File: src/rtl/aux_channel_classifier_if.sv
// Signal bundle between the aux sample producer and the channel classifier.
// The producer side uses the master modport; the classifier uses the slave modport.
interface aux_channel_classifier_if #(
  parameter int SAMPLE_WIDTH = 12,
  parameter int WINDOW_LOG2  = 4
);
  localparam int ACC_W = SAMPLE_WIDTH + WINDOW_LOG2;

  logic                    enable;
  logic                    sample_valid;
  logic [SAMPLE_WIDTH-1:0] aux0;
  logic [SAMPLE_WIDTH-1:0] aux1;
  logic [SAMPLE_WIDTH-1:0] aux2;
  logic [SAMPLE_WIDTH-1:0] aux3;
  logic [ACC_W-1:0]        margin;
  logic [1:0]              network_output;
  logic                    result_valid;
  logic                    result_ambiguous;
  logic                    busy;
  logic [7:0]              dropped_count;

  modport master (
    output enable, sample_valid, aux0, aux1, aux2, aux3, margin,
    input  network_output, result_valid, result_ambiguous, busy, dropped_count
  );

  modport slave (
    input  enable, sample_valid, aux0, aux1, aux2, aux3, margin,
    output network_output, result_valid, result_ambiguous, busy, dropped_count
  );
endinterface

File: src/rtl/aux_channel_classifier.sv
// Integrates four aux channels over a fixed sample window, picks the strongest
// channel with a sequential compare, and publishes it unless the lead is below margin.
module aux_channel_classifier #(
  parameter int SAMPLE_WIDTH = 12,
  parameter int WINDOW_LOG2  = 4
) (
  input  logic                     S_AXI_ACLK,
  input  logic                     S_AXI_ARESETN,
  aux_channel_classifier_if.slave  bus
);
  localparam int ACC_W = SAMPLE_WIDTH + WINDOW_LOG2;
  localparam logic [WINDOW_LOG2-1:0] COUNT_LAST = '1;
  localparam logic [WINDOW_LOG2-1:0] COUNT_ONE  = 1;

  typedef enum logic [1:0] {
    IDLE    = 2'd0,
    ACCUM   = 2'd1,
    COMPARE = 2'd2,
    PUBLISH = 2'd3
  } state_t;

  state_t                  state_reg, state_next;
  logic [WINDOW_LOG2-1:0]  count_reg, count_next;
  logic [1:0]              k_reg, k_next;
  logic [ACC_W-1:0]        best_reg, best_next;
  logic [ACC_W-1:0]        second_reg, second_next;
  logic [1:0]              idx_reg, idx_next;
  logic [1:0]              net_reg, net_next;
  logic                    amb_reg, amb_next;
  logic                    valid_reg, valid_next;
  logic [7:0]              dropped_reg, dropped_next;
  logic                    acc_clear;
  logic                    acc_add;
  logic                    busy;

  logic [SAMPLE_WIDTH-1:0] aux_vals [4];
  logic [ACC_W-1:0]        acc_vals [4];

  assign aux_vals[0] = bus.aux0;
  assign aux_vals[1] = bus.aux1;
  assign aux_vals[2] = bus.aux2;
  assign aux_vals[3] = bus.aux3;

  // A window of 2**WINDOW_LOG2 full-scale samples fits exactly in ACC_W bits.
  genvar gi;
  generate
    for (gi = 0; gi < 4; gi++) begin : g_acc
      logic [ACC_W-1:0] acc_reg;

      always_ff @(posedge S_AXI_ACLK or negedge S_AXI_ARESETN) begin
        if (!S_AXI_ARESETN) begin
          acc_reg <= '0;
        end else if (acc_clear) begin
          acc_reg <= '0;
        end else if (acc_add) begin
          acc_reg <= acc_reg + {{WINDOW_LOG2{1'b0}}, aux_vals[gi]};
        end
      end

      assign acc_vals[gi] = acc_reg;
    end
  endgenerate

  assign busy = (state_reg == COMPARE) || (state_reg == PUBLISH);

  always_comb begin
    state_next   = state_reg;
    count_next   = count_reg;
    k_next       = k_reg;
    best_next    = best_reg;
    second_next  = second_reg;
    idx_next     = idx_reg;
    net_next     = net_reg;
    amb_next     = amb_reg;
    valid_next   = 1'b0;
    dropped_next = dropped_reg;
    acc_clear    = 1'b0;
    acc_add      = 1'b0;

    if (busy && bus.sample_valid && (dropped_reg != 8'hFF)) begin
      dropped_next = dropped_reg + 8'd1;
    end

    case (state_reg)
      IDLE: begin
        if (bus.enable) begin
          state_next = ACCUM;
          acc_clear  = 1'b1;
          count_next = '0;
        end
      end

      ACCUM: begin
        // Dropping enable abandons the window even if a sample arrives alongside.
        if (!bus.enable) begin
          state_next = IDLE;
          acc_clear  = 1'b1;
          count_next = '0;
        end else if (bus.sample_valid) begin
          acc_add    = 1'b1;
          count_next = count_reg + COUNT_ONE;
          if (count_reg == COUNT_LAST) begin
            state_next = COMPARE;
            k_next     = 2'd0;
          end
        end
      end

      COMPARE: begin
        if (k_reg == 2'd0) begin
          best_next   = acc_vals[0];
          second_next = '0;
          idx_next    = 2'd0;
        end else if (acc_vals[k_reg] > best_reg) begin
          second_next = best_reg;
          best_next   = acc_vals[k_reg];
          idx_next    = k_reg;
        end else if (acc_vals[k_reg] > second_reg) begin
          second_next = acc_vals[k_reg];
        end
        k_next = k_reg + 2'd1;
        if (k_reg == 2'd3) begin
          state_next = PUBLISH;
        end
      end

      PUBLISH: begin
        if ((best_reg - second_reg) >= bus.margin) begin
          net_next = idx_reg;
          amb_next = 1'b0;
        end else begin
          amb_next = 1'b1;
        end
        valid_next = 1'b1;
        acc_clear  = 1'b1;
        count_next = '0;
        state_next = bus.enable ? ACCUM : IDLE;
      end

      default: begin
        state_next = IDLE;
      end
    endcase
  end

  always_ff @(posedge S_AXI_ACLK or negedge S_AXI_ARESETN) begin
    if (!S_AXI_ARESETN) begin
      state_reg   <= IDLE;
      count_reg   <= '0;
      k_reg       <= 2'd0;
      best_reg    <= '0;
      second_reg  <= '0;
      idx_reg     <= 2'd0;
      net_reg     <= 2'd0;
      amb_reg     <= 1'b0;
      valid_reg   <= 1'b0;
      dropped_reg <= 8'd0;
    end else begin
      state_reg   <= state_next;
      count_reg   <= count_next;
      k_reg       <= k_next;
      best_reg    <= best_next;
      second_reg  <= second_next;
      idx_reg     <= idx_next;
      net_reg     <= net_next;
      amb_reg     <= amb_next;
      valid_reg   <= valid_next;
      dropped_reg <= dropped_next;
    end
  end

  assign bus.network_output   = net_reg;
  assign bus.result_valid     = valid_reg;
  assign bus.result_ambiguous = amb_reg;
  assign bus.busy             = busy;
  assign bus.dropped_count    = dropped_reg;
endmodule
File: src/flat_wrapper.sv
// flat-port wrapper written by rule: the top's interface ports become plain ports
module aux_channel_classifier_flat 
#(
  parameter int SAMPLE_WIDTH = 12,
  parameter int WINDOW_LOG2  = 4
)
  (S_AXI_ACLK, S_AXI_ARESETN, bus_enable, bus_sample_valid, bus_aux0, bus_aux1, bus_aux2, bus_aux3, bus_margin, bus_network_output, bus_result_valid, bus_result_ambiguous, bus_busy, bus_dropped_count);
  aux_channel_classifier_if #(.SAMPLE_WIDTH(SAMPLE_WIDTH), .WINDOW_LOG2(WINDOW_LOG2)) bus_i ();
  input  logic S_AXI_ACLK;
  input  logic S_AXI_ARESETN;
  input wire logic [$bits(bus_i.enable)-1:0] bus_enable;
  input wire logic [$bits(bus_i.sample_valid)-1:0] bus_sample_valid;
  input wire logic [$bits(bus_i.aux0)-1:0] bus_aux0;
  input wire logic [$bits(bus_i.aux1)-1:0] bus_aux1;
  input wire logic [$bits(bus_i.aux2)-1:0] bus_aux2;
  input wire logic [$bits(bus_i.aux3)-1:0] bus_aux3;
  input wire logic [$bits(bus_i.margin)-1:0] bus_margin;
  output wire logic [$bits(bus_i.network_output)-1:0] bus_network_output;
  output wire logic [$bits(bus_i.result_valid)-1:0] bus_result_valid;
  output wire logic [$bits(bus_i.result_ambiguous)-1:0] bus_result_ambiguous;
  output wire logic [$bits(bus_i.busy)-1:0] bus_busy;
  output wire logic [$bits(bus_i.dropped_count)-1:0] bus_dropped_count;
  assign bus_i.enable = bus_enable;
  assign bus_i.sample_valid = bus_sample_valid;
  assign bus_i.aux0 = bus_aux0;
  assign bus_i.aux1 = bus_aux1;
  assign bus_i.aux2 = bus_aux2;
  assign bus_i.aux3 = bus_aux3;
  assign bus_i.margin = bus_margin;
  assign bus_network_output = bus_i.network_output;
  assign bus_result_valid = bus_i.result_valid;
  assign bus_result_ambiguous = bus_i.result_ambiguous;
  assign bus_busy = bus_i.busy;
  assign bus_dropped_count = bus_i.dropped_count;
  aux_channel_classifier #(.SAMPLE_WIDTH(SAMPLE_WIDTH), .WINDOW_LOG2(WINDOW_LOG2)) u_core (.S_AXI_ACLK(S_AXI_ACLK), .S_AXI_ARESETN(S_AXI_ARESETN), .bus(bus_i));
endmodule
File: config.mk
export PLATFORM = ihp-sg13g2
export DESIGN_NAME = aux_channel_classifier_flat
export DESIGN_NICKNAME = d
export VERILOG_FILES = /design/src/rtl/aux_channel_classifier_if.sv /design/src/rtl/aux_channel_classifier.sv /design/src/flat_wrapper.sv
export SDC_FILE = /design/constraint.sdc
export NUM_CORES = 1
export LEC_CHECK = 0
export ABC_AREA = 1
export BUFFER_PORTS_ARGS = -buffer_cell sg13g2_buf_2
export CORE_ASPECT_RATIO = 2
export CORE_UTILIZATION = 55
export CTS_CLUSTER_DIAMETER = 40
export DETAILED_ROUTE_END_ITERATION = 16
export GPL_TIMING_DRIVEN = 0
export MAX_ROUTING_LAYER = Metal4
export PLACE_DENSITY = 0.79
export SLEW_MARGIN = 40
export SYNTH_ARGS = -nofsm -noshare
export SYNTH_HDL_FRONTEND = slang
export SYNTH_SLANG_ARGS = --single-unit
File: constraint.sdc
create_clock -name S_AXI_ACLK -period 1.84 [get_ports S_AXI_ACLK]
set_input_delay 0.092 -clock S_AXI_ACLK [delete_from_list [all_inputs] [get_ports S_AXI_ACLK]]
set_output_delay 0.092 -clock S_AXI_ACLK [all_outputs]
set_load 0.1 [all_outputs]
Word-level counts from Yosys, hierarchy flattened
Index checks and enable logic that the tools add are counted.
{"block": "totals", "out_inout_bits": 13, "regBits": 118, "wordCells": 97, "in_bits": 68}
{"block": "classes", "n_bitwise": 1, "reduce_logical": 16, "mux": 41, "n_addsub": 8, "n_lt_le_gt_ge": 4, "eq_ne": 13}
{"op": "two-way mux 16 bit", "n": 15}
{"op": "adder 16 x 12 -> 16 bit", "n": 4}
{"op": "binary-select mux 16 bit (select 2 bit)", "n": 1}
{"op": "> comparator 16 bit", "n": 2}
{"op": "two-way mux 2 bit", "n": 10}
{"op": "greater-or-equal comparator 16 bit", "n": 1}
{"op": "subtractor 16 bit", "n": 1}
{"op": "two-way mux 4 bit", "n": 3}
{"op": "one-hot mux 4 bit (3 select lines)", "n": 1}
{"op": "adder 8 x 1 -> 8 bit, second input constant", "n": 1}
{"op": "two-way mux 1 bit", "n": 8}
{"op": "inequality test 2 bit, second input constant", "n": 4}
{"op": "inequality test 8 bit, second input constant", "n": 1}
{"op": "one-hot mux 2 bit (4 select lines)", "n": 1}
{"op": "AND reduction 4 bit", "n": 2}
{"op": "equality test 2 bit, second input constant", "n": 3}
{"op": "AND reduction 2 bit", "n": 3}
{"op": "nonzero test 2 bit", "n": 3}
{"op": "nonzero test 3 bit", "n": 2}
{"op": "adder 4 x 1 -> 4 bit, second input constant", "n": 1}
{"op": "equality test 4 bit, second input constant", "n": 1}
{"op": "logical NOT 2 bit", "n": 2}
{"op": "one-hot mux 2 bit (2 select lines)", "n": 1}
{"op": "greater-or-equal comparator 3 bit, second input constant", "n": 1}
{"op": "10 further kinds", "n": 11}

Logic depth before layout (Yosys ltp)
{"block": "depth", "word_depth": 8, "ltp_mapped": 27}

Least setup slack after synthesis
OpenSTA, ideal clock, no wires.
{"block": "synth_timing", "kind": "register to register", "startpoint": "register u_core.k_reg[1]", "endpoint": "register u_core.second_reg[10]", "setup_ns": 0.123, "path_buffers": 4, "slack_ns": -0.182, "arrival_time_ns": 1.899, "path_stages_with_launch": 24, "path_cell_list": "dfrbpq_1 > inv_2 > nand2_2 > inv_4 > a22oi_1 > and3_1 > buf_2 > nor2_1 > nor3_1 > and2_1 > nand3b_1 > inv_1 > nand3_1 > nor3_2 > nand4_1 > nand2_1 > nand2_2 > buf_8 > nand2_2 > buf_8 > nand2_2 > buf_4 > o21ai_1 > o21ai_1"}
{"block": "synth_between", "elab_chain_len": 7, "word_cells_on_any_way": 12, "cone_classes": "order compare (2); mux (6); bitwise (1); reduce/logical (3)"}
{"item": "from (decl)", "line_no": "aux_channel_classifier.sv:24", "text": "logic [1:0] k_reg, k_next;"}
{"item": "from (signal assigned)", "line_no": "aux_channel_classifier.sv:161", "text": "k_reg <= k_next;"}
{"item": "inverter 2 -> 3 bit (not written as such)", "line_no": "aux_channel_classifier.sv:114, aux_channel_classifier.sv:118, aux_channel_classifier.sv:119"}
{"item": "binary-select mux 16 bit (select 2 bit)", "line_no": "aux_channel_classifier.sv:114, aux_channel_classifier.sv:118, aux_channel_classifier.sv:119"}
{"item": "two-way mux 16 bit (not written as such) (2 in a row)", "line_no": "aux_channel_classifier.sv:114, aux_channel_classifier.sv:118, aux_channel_classifier.sv:119"}
{"item": "> comparator 16 bit, or another cell as far along", "line_no": "aux_channel_classifier.sv:118", "text": "end else if (acc_vals[k_reg] > second_reg) begin"}
{"item": "nonzero test 3 bit (no line) / two-way mux 16 bit (equally long branches)"}
{"item": "AND reduction 2 bit (no line) / two-way mux 16 bit (equally long branches)"}
{"item": "to (signal assigned)", "line_no": "aux_channel_classifier.sv:163", "text": "second_reg <= second_next;"}
{"item": "to (decl)", "line_no": "aux_channel_classifier.sv:26", "text": "logic [ACC_W-1:0] second_reg, second_next;"}
Parallel ways exist; a longest one is shown, timed or not. The select of a mux whose other input is x is not followed.
A chain may end at the register's enable or synchronous reset.

Worst setup path after layout
{"block": "layout_timing", "startpoint": "register u_core.k_reg[1]", "endpoint": "register u_core.second_reg[3]"}
Same word-level chain as after synthesis.

==> results_dict.tcl <==
set metrics [dict create \
    root_buffer "buf_8" \
    synth_fp_nets 1282 \
    drt-initial-drc-count 1632 \
    hp-start "bus_aux0[0]" \
    critPathArrivalTime_ns 3.06 \
    dp.cells 1341 \
    yosysMostFrequentCell "nand2_1" \
    antenna_found_initial 0 \
    die_w_um 152.1 \
    hpwlAfterDp_um 27690 \
    power_density_nw_per_um2 570.8 \
    wirelength_um 56670 \
    area.sequential_um2 5801 \
    synth_common_cells "238 x nand2_1, 152 x inv_1, 150 x o21ai_1, 118 x dfrbpq_1, 108 x nor2_1" \
    status "finished, violations left" \
    grt_max_degree 17 \
    hold_ws_ns 0.04999 \
    violations "fanout limit, setup timing" \
    ff2ff_setup_slack_ns -1.0 \
    fp-row-count 61 \
    relSlewSlack 0.8626 \
    wl_per_cell_um 33.02 \
    first_pass_iters 5 \
    crit_path_start_kind "flip-flop" \
    instances_no_fill 1716 \
    clk_pin_slew_ns 0.03 \
    ant_nets 0 \
    crit_type "reg -> reg" \
    synth_top_area_share 0.3834 \
    multi_input_area_um2 8339 \
    rsz0062_at_grt "true" \
    grt_pass1_wl_um 79730 \
    vias_per_cell 6.971 \
    drc 0 \
    die_h_um 269.2 \
    syn_area_um2 15080 \
    drv_fanout 1 \
    path_max_fanout 8 \
    metal2Wirelength_um 24110 \
    final_max_slew_viol_count 0 \
    dieArea_um2 40930 \
    antenna_cells 0 \
    yosys.area.top_type "dfrbpq_1" \
    gp_congestion 0.6181 \
    synth.area.top_cells "dfrbpq_1 38%, nand2_1 11%, o21ai_1 9.0%" \
    ys_ff_latch 118 \
    drive_gt1_frac 0.2185 \
    buffer_ports.inserted 80 \
    synth.yosys.seq_area_share 0.3834 \
    final-hold-violation-count 0 \
    largest_reg_flops 64 \
    cap_violations 0 \
    area_delta_synth_final_pct 41.04 \
    clockBufferDepth 3 \
    crit_start "u_core.k_reg[1]$_DFFE_PN0P_" \
    hold_path.class "in -> reg" \
    r2r-start "u_core.k_reg[1]$_DFFE_PN0P_" \
    critical_path_required_ns 2.06 \
    nets 1776 \
    tightest_slew_ns 0.3444 \
    taps 0 \
    core_area_um2 26890 \
    synth_cells 1214 \
    synth_cell_types 33 \
    syn_area_per_cell_um2 12.42 \
    globalRouteOverflowTotal 0 \
    nFillCells 1018 \
    cts_buffers 49 \
    initial_core_util 0.5606 \
    skew_ns 0.02071 \
    setup_viol 77 \
    clkSinkCount 118 \
    fin_ws_ns -0.9956 \
    track_usage 0.2422 \
    fin_crit_ns 2.836 \
    utilization 0.7907 \
    cts_tree "done" \
    leakagePower_uw 0.5524 \
    worstSetupEndpointType "flip-flop" \
    yosysWarningCount 1 \
    ir_worst_vdd_uv 16860 \
    fmax_mhz 352.7 \
    clkLatencyLatePin_ns 0.39 \
    dr_wl_metal4_um 13880 \
    grt_pass1_vias 11070 \
    via_count 11960 \
    cts_max_level 5 \
    period_share 1.541 \
    wl_metal3_um 18680 \
    synthFlopType "dfrbpq_1" \
    io_pins 81 \
]
-- area by class of cell --
| class | instances | share of cell area |
|---|---|---|
| clock inverters | 10 | 0.002560 |
| multi-input cells | 896 | 0.3921 |
| flip-flops and latches | 118 | 0.2728 |
| plain buffers | 34 | 0.01903 |
| inverters | 158 | 0.04300 |
| clock buffers | 49 | 0.07073 |
| repair buffers | 451 | 0.1997 |
-- what timing repair did --
item / CTS / global route
setup buffers: 391 / 136
pin swaps: 72 / 73
resized for setup: 118 / 132
hold endpoints to repair: 12 / 1
hold buffers: 9 / 1
setup endpoints to repair: 96 / 97
gates cloned: 0 / 0
-- final timing paths --
check	endpoint	cells past startpoint
max in group asynchronous	u_core.g_acc[1].acc_reg[7]$_DFFE_PN0P_	4
hold / removal	u_core.g_acc[0].acc_reg[1]$_DFFE_PN0P_	5
setup reg to reg	u_core.second_reg[3]$_DFFE_PN0P_	25
min in group asynchronous	u_core.g_acc[2].acc_reg[15]$_DFFE_PN0P_	2
setup / recovery	u_core.second_reg[3]$_DFFE_PN0P_	25
hold reg to reg	u_core.bus.network_output[1]$_DFFE_PN0P_	2
-- cell usage in the layout (no fill, tap or decap), types with 44 or more instances in the layout --
cell type and count:
buf_1 288, nand2_1 205, inv_1 152, o21ai_1 150, buf_2 141, dfrbpq_1 107
nor2_1 93, nand3_1 81, nand2b_1 62, buf_8 59, nand2_2 49, a21oi_1 44
-- layer usage --
| layer | vias to the layer above | global-route usage | share of wire |
|---|---|---|---|
| Metal1 | 5055 | - | - |
| Metal2 | 5308 | 0.4453 | 0.43 |
| Metal3 | 1600 | 0.1898 | 0.33 |
| Metal4 | 0 | 0.1082 | 0.24 |
| Metal5 | - | - | 0 |
-- worst max-delay path, stage by stage (launching register included) --
cell and delay, ns:
dfrbpq_2 0.22, buf_2 0.10, nor2_2 0.04, buf_8 0.09
buf_2 0.09, nand2_1 0.06, o21ai_1 0.07, nor2_2 0.14
nand2_1 0.17, o21ai_1 0.11, nor2b_1 0.11, a221oi_1 0.20
nand2b_1 0.10, nand2_1 0.04, nand4_1 0.12, nand2_1 0.07
nand3_1 0.13, nand2_2 0.08, nand2_2 0.07, buf_8 0.09
nand2_2 0.06, buf_16 0.09, nand2_2 0.10, buf_8 0.12
buf_16 0.08, o21ai_1 0.12
-- where the power goes --
group | switching [uW] | internal [uW] | total [uW]
Clock | 1180 | 2590 | 3770
Combinational | 2510 | 1590 | 4100
Sequential | 287 | 3970 | 4260
-- through the flow --
step                      setup slack, ns  setup TNS [ns]  cell area (um^2)  total power (uW)
after global placement            -0.6760          -30.47             15850              6570
after CTS                         -0.6907          -29.24             21010             11070
after floorplan                   -0.1605          -4.072             15120              5903
after global routing               -1.081          -55.47             21260             12450
final                             -0.9956          -47.94             21260             12140
after detailed placement           -1.636          -64.24             16190              6749
-- logic make-up after synthesis --
group,Yosys count,share of synthesized area
and+or+nand+nor,592,0.3227
AOI/OAI and AO/OA,266,0.1706
buffers and inverters,200,0.08629
DFF,118,0.3834
xor gates and xnor gates,36,0.03466
muxes,2,0.002407
Power figures use the tool's default switching activity.
